[config.mk]
export PLATFORM = ihp-sg13g2
export DESIGN_NAME = example_text_memory_bus_ws_flat
export DESIGN_NICKNAME = d
export VERILOG_FILES = /design/src/rtl/example_text_memory_bus_ws_if.sv /design/src/rtl/example_text_memory_bus_ws.sv /design/src/flat_wrapper.sv
export SDC_FILE = /design/constraint.sdc
export NUM_CORES = 1
export LEC_CHECK = 0
export BUFFER_PORTS_ARGS = -buffer_cell sg13g2_buf_2
export CAP_MARGIN = 10
export CORE_UTILIZATION = 48
export CTS_CLUSTER_DIAMETER = 60
export CTS_CLUSTER_SIZE = 4
export DETAILED_ROUTE_END_ITERATION = 16
export GPL_ROUTABILITY_DRIVEN = 0
export MAX_ROUTING_LAYER = Metal4
export PLACE_DENSITY = 0.81
export SKIP_LAST_GASP = 1
export SLEW_MARGIN = 0
export SYNTH_ARGS = -nofsm -noshare
export SYNTH_HDL_FRONTEND = slang
export SYNTH_SLANG_ARGS = --single-unit
[constraint.sdc]
create_clock -name clock -period 1.7 [get_ports clock]
set_input_delay 0.34 -clock clock [delete_from_list [all_inputs] [get_ports clock]]
set_output_delay 0.34 -clock clock [all_outputs]
set_load 0.01 [all_outputs]
[src/rtl/example_text_memory_bus_ws_if.sv]
// Fetch request/response bus plus synchronous text-memory port.
// slave: the fetch unit side (example_text_memory_bus_ws); master: requester + memory.
interface example_text_memory_bus_ws_if #(
    parameter int DATA_WIDTH = 32,
    parameter int ADDR_WIDTH = 32,
    parameter int MEM_AW     = 12
);
    logic                  req_valid;
    logic                  req_ready;
    logic [ADDR_WIDTH-1:0] req_address;
    logic                  rsp_valid;
    logic                  rsp_ready;
    logic [DATA_WIDTH-1:0] rsp_data;
    logic                  rsp_fault;
    logic                  mem_read;
    logic [MEM_AW-1:0]     mem_address;
    logic [DATA_WIDTH-1:0] mem_q;

    modport slave (
        input  req_valid, req_address, rsp_ready, mem_q,
        output req_ready, rsp_valid, rsp_data, rsp_fault,
        output mem_read, mem_address
    );

    modport master (
        output req_valid, req_address, rsp_ready, mem_q,
        input  req_ready, rsp_valid, rsp_data, rsp_fault,
        input  mem_read, mem_address
    );
endinterface

[src/rtl/example_text_memory_bus_ws.sv]
// Text-region fetch bus: one outstanding word read with WAIT_STATES extra cycles.
// Ports: clock, reset (async, active-high), bus (slave modport: req/rsp handshakes, mem port).
// Optional: `define TEXT_BUS_FAULT_EN to answer out-of-range/misaligned fetches with rsp_fault.
module example_text_memory_bus_ws #(
    parameter int                    DATA_WIDTH  = 32,
    parameter int                    ADDR_WIDTH  = 32,
    parameter logic [ADDR_WIDTH-1:0] TEXT_BASE   = 'h0040_0000,
    parameter int                    TEXT_WORDS  = 4096,
    parameter int                    WAIT_STATES = 0
) (
    input logic                         clock,
    input logic                         reset,
    example_text_memory_bus_ws_if.slave bus
);
    localparam int AW = $clog2(TEXT_WORDS);

    // One extra top bit so the upper bound never wraps.
    localparam logic [ADDR_WIDTH:0] LAST =
        {1'b0, TEXT_BASE} + (ADDR_WIDTH+1)'(4 * TEXT_WORDS) - 1'b1;

    typedef enum logic [1:0] {IDLE, WAIT, ISSUE, RESP} state_t;

    state_t                state;
    state_t                nxt;
    logic [3:0]            cnt;
    logic [AW-1:0]         idx;
    logic                  hit;
    logic                  pend;
    logic                  rdy_en;
    logic                  rsp_valid_q;
    logic [DATA_WIDTH-1:0] rsp_data_q;
    logic                  rd;

    logic                  accept;
    logic                  in_range;
    logic                  bad;
    logic [ADDR_WIDTH-1:0] off;
    logic [AW-1:0]         idx_w;

    assign in_range = ({1'b0, bus.req_address} >= {1'b0, TEXT_BASE})
                   && ({1'b0, bus.req_address} <= LAST);
    assign off      = bus.req_address - TEXT_BASE;
    assign idx_w    = AW'(off >> 2);

`ifdef TEXT_BUS_FAULT_EN
    logic fault_q;
    assign bad           = !in_range || (bus.req_address[1:0] != 2'b00);
    assign bus.rsp_fault = fault_q;
`else
    assign bad           = 1'b0;
    assign bus.rsp_fault = 1'b0;
`endif

    // rdy_en keeps req_ready low until the first edge after reset.
    assign bus.req_ready   = (state == IDLE) && rdy_en;
    assign accept          = bus.req_ready && bus.req_valid;
    assign bus.rsp_valid   = rsp_valid_q;
    assign bus.rsp_data    = rsp_data_q;
    assign bus.mem_read    = rd;
    assign bus.mem_address = idx;

    always_ff @(posedge clock or posedge reset) begin
        if (reset) begin
            state <= IDLE;
        end else begin
            state <= nxt;
        end
    end

    always_comb begin
        nxt = state;
        rd  = 1'b0;
        unique case (state)
            IDLE: begin
                if (accept) begin
                    if (bad) begin
                        nxt = RESP;
                    end else if (WAIT_STATES == 0) begin
                        nxt = ISSUE;
                    end else begin
                        nxt = WAIT;
                    end
                end
            end
            WAIT: begin
                if (cnt <= 4'd1) begin
                    nxt = ISSUE;
                end
            end
            ISSUE: begin
                // Out-of-range fetches keep the timing but never touch memory.
                rd  = hit;
                nxt = RESP;
            end
            RESP: begin
                if (rsp_valid_q && bus.rsp_ready) begin
                    nxt = IDLE;
                end
            end
            default: nxt = IDLE;
        endcase
    end

    // RESP is entered one cycle before mem_q is valid; pend marks that
    // capture cycle, during which rsp_valid is still low.
    always_ff @(posedge clock or posedge reset) begin
        if (reset) begin
            cnt         <= '0;
            idx         <= '0;
            hit         <= 1'b0;
            pend        <= 1'b0;
            rdy_en      <= 1'b0;
            rsp_valid_q <= 1'b0;
            rsp_data_q  <= '0;
`ifdef TEXT_BUS_FAULT_EN
            fault_q     <= 1'b0;
`endif
        end else begin
            rdy_en <= 1'b1;
            unique case (state)
                IDLE: begin
                    if (accept) begin
                        idx <= idx_w;
                        hit <= in_range;
                        cnt <= 4'(WAIT_STATES);
`ifdef TEXT_BUS_FAULT_EN
                        fault_q <= bad;
`endif
                        if (bad) begin
                            rsp_valid_q <= 1'b1;
                            rsp_data_q  <= '0;
                        end
                    end
                end
                WAIT: begin
                    cnt <= cnt - 4'd1;
                end
                ISSUE: begin
                    pend <= 1'b1;
                end
                RESP: begin
                    if (pend) begin
                        pend        <= 1'b0;
                        rsp_valid_q <= 1'b1;
                        rsp_data_q  <= hit ? bus.mem_q : '0;
                    end else if (rsp_valid_q && bus.rsp_ready) begin
                        rsp_valid_q <= 1'b0;
                    end
                end
                default: ;
            endcase
        end
    end
endmodule

[src/flat_wrapper.sv]
// flat-port wrapper written by rule: the top's interface ports become plain ports
module example_text_memory_bus_ws_flat 
#(
    parameter int                    DATA_WIDTH  = 32,
    parameter int                    ADDR_WIDTH  = 32,
    parameter logic [ADDR_WIDTH-1:0] TEXT_BASE   = 'h0040_0000,
    parameter int                    TEXT_WORDS  = 4096,
    parameter int                    WAIT_STATES = 0
)
  (clock, reset, bus_req_valid, bus_req_address, bus_rsp_ready, bus_mem_q, bus_req_ready, bus_rsp_valid, bus_rsp_data, bus_rsp_fault, bus_mem_read, bus_mem_address);
  example_text_memory_bus_ws_if #(.DATA_WIDTH(DATA_WIDTH), .ADDR_WIDTH(ADDR_WIDTH)) bus_i ();
  input logic clock;
  input logic reset;
  input wire logic [$bits(bus_i.req_valid)-1:0] bus_req_valid;
  input wire logic [$bits(bus_i.req_address)-1:0] bus_req_address;
  input wire logic [$bits(bus_i.rsp_ready)-1:0] bus_rsp_ready;
  input wire logic [$bits(bus_i.mem_q)-1:0] bus_mem_q;
  output wire logic [$bits(bus_i.req_ready)-1:0] bus_req_ready;
  output wire logic [$bits(bus_i.rsp_valid)-1:0] bus_rsp_valid;
  output wire logic [$bits(bus_i.rsp_data)-1:0] bus_rsp_data;
  output wire logic [$bits(bus_i.rsp_fault)-1:0] bus_rsp_fault;
  output wire logic [$bits(bus_i.mem_read)-1:0] bus_mem_read;
  output wire logic [$bits(bus_i.mem_address)-1:0] bus_mem_address;
  assign bus_i.req_valid = bus_req_valid;
  assign bus_i.req_address = bus_req_address;
  assign bus_i.rsp_ready = bus_rsp_ready;
  assign bus_i.mem_q = bus_mem_q;
  assign bus_req_ready = bus_i.req_ready;
  assign bus_rsp_valid = bus_i.rsp_valid;
  assign bus_rsp_data = bus_i.rsp_data;
  assign bus_rsp_fault = bus_i.rsp_fault;
  assign bus_mem_read = bus_i.mem_read;
  assign bus_mem_address = bus_i.mem_address;
  example_text_memory_bus_ws #(.DATA_WIDTH(DATA_WIDTH), .ADDR_WIDTH(ADDR_WIDTH), .TEXT_BASE(TEXT_BASE), .TEXT_WORDS(TEXT_WORDS), .WAIT_STATES(WAIT_STATES)) u_core (.clock(clock), .reset(reset), .bus(bus_i));
endmodule
# Yosys cells after proc, flatten, opt, wreduce, memory -nomap -nowiden
# Cells that the tools add are included.
[classes]
n_lt_le_gt_ge = 3
addsub = 2
n_eq_ne = 6
n_mux = 11
n_reduce_logical = 13
[ops]
columns = ["op", "n"]
rows = [
  [">= comparator 32 x 23 -> 1 bit, second input constant", 1],
  ["<= comparator 32 x 23 -> 1 bit, second input constant", 1],
  ["two-way mux 32 bit", 1],
  ["subtractor 14 x 1 -> 14 bit, second input constant", 1],
  ["case mux 2 bit (4 select lines)", 1],
  ["case mux 4 bit (2 select lines)", 1],
  ["AND reduction 2 bit", 4],
  ["two-way mux 2 bit", 3],
  ["!= test 2 x 1 -> 1 bit, second input constant", 3],
  ["nonzero test 2 bit", 3],
  ["equality test 2 bit, second input constant", 2],
  ["<= comparator 4 x 1 -> 1 bit, second input constant", 1],
  ["logical AND 1 bit", 4],
  ["two-way mux 4 bit", 1],
  ["subtractor 4 x 1 -> 4 bit, second input constant", 1],
  ["two-way mux 1 bit", 3],
  ["AND reduction 3 bit", 1],
  ["equality test 2 x 1 -> 1 bit, second input constant", 1],
  ["zero test 2 bit", 1],
  ["case mux 1 bit (2 select lines)", 1],
]
[totals]
in_bits = 68
wordCells = 43
reg_bits = 54
out_inout_bits = 48

# Depth between registers and ports, before layout
[depth]
word_depth = 5
mapped_depth = 6
mapped_depth_nobuf = 4

# Worst setup path after synthesis
# Ideal clock, no wire load.
[synth_timing]
path_kind = "input-to-reg"
start = "input port bus_req_address[27]"
end = "register u_core.hit"
setup_time_ns = 0.129
required_time_ns = 1.571
path_buffers = 0
t_arrival_ns = 0.802
stages = 4
setup_slack_ns = 0.769
cell_sequence = "or4_1 -> nor3_2 -> nand4_1 -> o21ai_1"
[synth_between]
elab_chain_cells = 2
elab_cells_between_ends = 3
cone_classes = "order compare (2); reduce/logical (1)"
[synth_rtl]
columns = ["item", "line", "text"]
rows = [
  ["start: declaration", "flat_wrapper.sv:15", "input wire logic [$bits(bus_i.req_address)-1:0] bus_req_address;"],
  [">= comparator 32 x 23 -> 1 bit or <= comparator 32 x 23 -> 1 bit (tied branches)", "example_text_memory_bus_ws.sv:40, example_text_memory_bus_ws.sv:41", ""],
  ["logical AND 1 bit *", "example_text_memory_bus_ws.sv:41", "&& ({1'b0, bus.req_address} <= LAST);"],
  ["end signal: assignment", "example_text_memory_bus_ws.sv:124", "hit <= in_range;"],
  ["end: declaration", "example_text_memory_bus_ws.sv:27", "logic hit;"],
]
# Mark *: on every way between the ends. The rest lies on a longest branch, timed or not.
# A chain may end at the register's enable or synchronous reset.

# Worst setup path in the final report
[layout_timing]
start = "register u_core.state[1]"
end = "register u_core.idx[11], in the netlist u_core.bus.mem_address[11]"
[layout_between]
elab_chain_cells = 4
[layout_rtl]
columns = ["item", "line", "text"]
rows = [
  ["start: declaration", "example_text_memory_bus_ws.sv:23", "state_t state;"],
  ["start signal: assignment", "example_text_memory_bus_ws.sv:66", "state <= nxt;"],
  ["zero test 2 bit *", "example_text_memory_bus_ws.sv:55, example_text_memory_bus_ws.sv:120", ""],
  ["logical AND 1 bit", "example_text_memory_bus_ws.sv:55", "assign bus.req_ready = (state == IDLE) && rdy_en;"],
  ["logical AND 1 bit", "example_text_memory_bus_ws.sv:56", "assign accept = bus.req_ready && bus.req_valid;"],
  ["AND reduction 2 bit (no line) *", "-", ""],
  ["end signal: assignment", "example_text_memory_bus_ws.sv:123", "idx <= idx_w;"],
  ["end: declaration", "example_text_memory_bus_ws.sv:26", "logic [AW-1:0] idx;"],
]
# Marked as above.

==> results by group <==
STA
  • Final min period: 1.09 ns
  • RSZ-0062 raised after global routing: false
  • F_max: approximately 900 MHz
  • Max Slew Vio Count: 0
  • Slew HR: ~86%
  • Setup Total Neg Slack: 0 ns
  • Fin crit share: 64.3%
  • Final Skew: around 0.0027 ns
  • Final hold vios: 0
  • Max-fanout violation count: 0
  • Final setup fails: 0
  • Worst Tran Pin Value: 0.340 ns

Routing
  • DR vias: 1,873
  • DR DRC count: 0
  • Routed length on Metal3: roughly 4.2 mm
  • Max Used Layer: Metal4
  • Detailed Route WL: between 8 and 9 mm
  • DR vias/cell: approximately 5.2
  • Metal4 wire length: roughly 52 um
  • Antenna Nets Post-Route: 0
  • DR pass1 iterations: 6
  • DRT iter0 DRCs: a little under 80
  • WL Metal2: approximately 4.1 mm
  • WL/cell: 23.2 um

Power and ir drop
  • Switching Fraction: about 21%
  • Clock share of power: around 14%
  • Worst IR Drop VDD: between 4000 and 5000 uV
  • Pint: ~2600 uW
  • Static leakage: around 0.22 uW
  • Total Power: about 3300 uW
  • Comb power frac: slightly above 20%
  • Switching pwr: between 600 and 700 uW
  • Sequential share of power: 65.7%
  • Power per cell area: approximately 600 nW/um^2

Global route
  • Vias in the first global route: approximately 2,000
  • First-pass GRT wire length: roughly 12 mm
  • Largest net degree at the start of global routing: 9
  • All-layer global routing usage: approximately 9.7%
  • Initial antenna violation count: 0
  • GRT overflow: 0

Setup path
  • Worst r2r src: u_core.state[1]
  • Worst r2r dst: u_core.bus.mem_address[11]
  • Startpoint types: flip-flop
  • Crit Path Class: reg -> reg
  • Crit path DAT: around 1.2 ns
  • Crit. End Element: flip-flop
  • Reg2reg path depth: 4
  • Flop-to-flop setup slack: between 0.6 and 0.7 ns
  • Worst-path maximum fanout: 8
  • Critical Path RT: between 1.5 and 2 ns

Worst hold path
  • Hold_sp: bus_mem_q[20]
  • Hold Path Depth: 3
  • Worst Hold End: u_core.bus.rsp_data[20]
  • HP Class: in -> reg

Die
  • Die width: 129 um
  • Core area: roughly 8500 um^2
  • Starting Density: 50.2%
  • TAP cells: 0
  • Boundary pin count: around 120
  • Die ar.: 16,700 um^2
  • Die height: about 130 um
  • Row cnt: 24

Yosys
  • Yosys reg bits: between 50 and 60
  • Post-synthesis average cell area: roughly 19 um^2
  • Ys flop type: dfrbpq_1
  • Cells after synthesis: approximately 230
  • Post-synthesis sequential area ratio: roughly 62%
  • Netlist cell types: 28
  • Syn. warnings: 1
  • Post-Syn Nets: around 290
  • Synthesized area: roughly 4300 um^2

Clock tree
  • Root buf cell: buf_4
  • Post-CTS sizing: 0
  • Cts bufs inserted: 9
  • Clock Sinks: 54
  • Latest clock arrival within the worst-skew pair: 0.23 ns
  • Clock Pin Slew Worst Setup and Hold Paths: approximately 0.050 ns
  • Maximum root-to-sink buffer count: 2
  • CTS H-tree depth: 3
  • Post-CTS Setup Bufs: 0
  • Hold_buf cts: 0
  • CTS tree: done

Outcome
  • Status: finished clean

Cells and area
  • Fraction of layout cells with a size suffix above 1: 35.4%
  • Nets@finish: between 400 and 500
  • Area growth syn-to-layout: 27.4%
  • # diodes: 0

Placed design
  • DP HPWL: 6.93 mm
  • Number of port buffers: roughly 110

Flow run
  • Max_cap viols: 0
synth_stat cells (all sizes together), types with 2 or more instances:
cell / n / area [um^2]
o21ai: 38 / 345
nand3: 4 / 36.3
nand2b: 2 / 18.1
dfrbpq: 54 / 2650
nor2b: 2 / 18.1
a21oi: 2 / 18.1
nand2: 70 / 508
nor3: 3 / 34.5
and2: 2 / 18.1
nor2: 3 / 25.4
nor4: 3 / 54.4
a22oi: 2 / 21.7
inv: 4 / 21.8
mux2: 13 / 236
buf: 16 / 189
cells in the final DEF (no fill, tap or decap), types with 4 or more instances in the layout:
master and n:
buf_2 114, nand2_1 70, buf_4 9, o21ai_1 38
mux2_1 13, nand3_1 4, inv_1 6, buf_1 25
dfrbpq_1 54
area by class of cell:
class	instances	area [um^2]
clock buffers	9	131
clock inverters	2	10.9
fillers	425	3060
inverters	4	21.8
multi-input cells	149	1390
flip-flops and latches	54	2650
tie cells	2	14.5
repair buffers	139	1220
critical path: stages (launching register included):
cell      delay, ns
dfrbpq_1       0.22
nor2_2         0.08
nand3_1        0.31
buf_2          0.23
mux2_1         0.15
flip-flops by register name, indices dropped and copies added (netlist names):
register                count
u_core.pend                 1
u_core.bus.rsp_data        32
u_core.bus.mem_address     12
u_core.hit                  1
u_core.bus.rsp_valid        1
u_core.rdy_en               1
u_core.state                2
u_core.cnt                  4
how the worst max path moves through the flow:
stage                                from                    endpoint  slack (ns)  depth (start not counted)
after global placement      bus_req_valid  u_core.bus.mem_address[10]        0.50                          4
after CTS                 u_core.state[0]      u_core.bus.rsp_data[1]        0.57                          4
after detailed placement    bus_req_valid   u_core.bus.mem_address[4]        0.49                          4
after floorplan                     reset   u_core.bus.mem_address[0]        0.21                          1
after global routing      u_core.state[0]      u_core.bus.rsp_data[5]        0.46                          5
final                     u_core.state[1]  u_core.bus.mem_address[11]        0.61                          4
power by group through the flow:
stage,clock network (uW),logic [uW],registers [uW]
after floorplan,0,452,2160
final,444,671,2140
after global placement,0,659,2160
after CTS,465,675,2140
after detailed placement,0,677,2160
after global routing,517,750,2150
kinds of logic after synthesis:
| family | synth area share [%] |
|---|---|
| buf+inv | 4.94 |
| mux | 5.53 |
| flops | 62.0 |
| other cells | 0.340 |
| compound gates | 9.32 |
| simple gates | 17.8 |
routing by layer:
layer   vias to the layer above  global-route usage [%]
Metal2                      807                    16.0
Metal4                        0                       0
Metal3                       12                    12.3
Metal5                        -                       -
Metal1                     1054                       -
per-stage QoR:
stage               cell area [um^2]  setup WS, ns  std cells  util, %  hold WS, ns
floorplan                       4260         0.206        225        -        0.278
global placement                5290         0.503        348     62.3        0.270
detailed placement              5290         0.492        348     62.3        0.276
CTS                             5430         0.566        359     64.0        0.266
global route                    5430         0.463        359     64.0        0.245
finish                          5430         0.607        359     64.0        0.278
No activity file was read; power rests on OpenSTA's default activity.
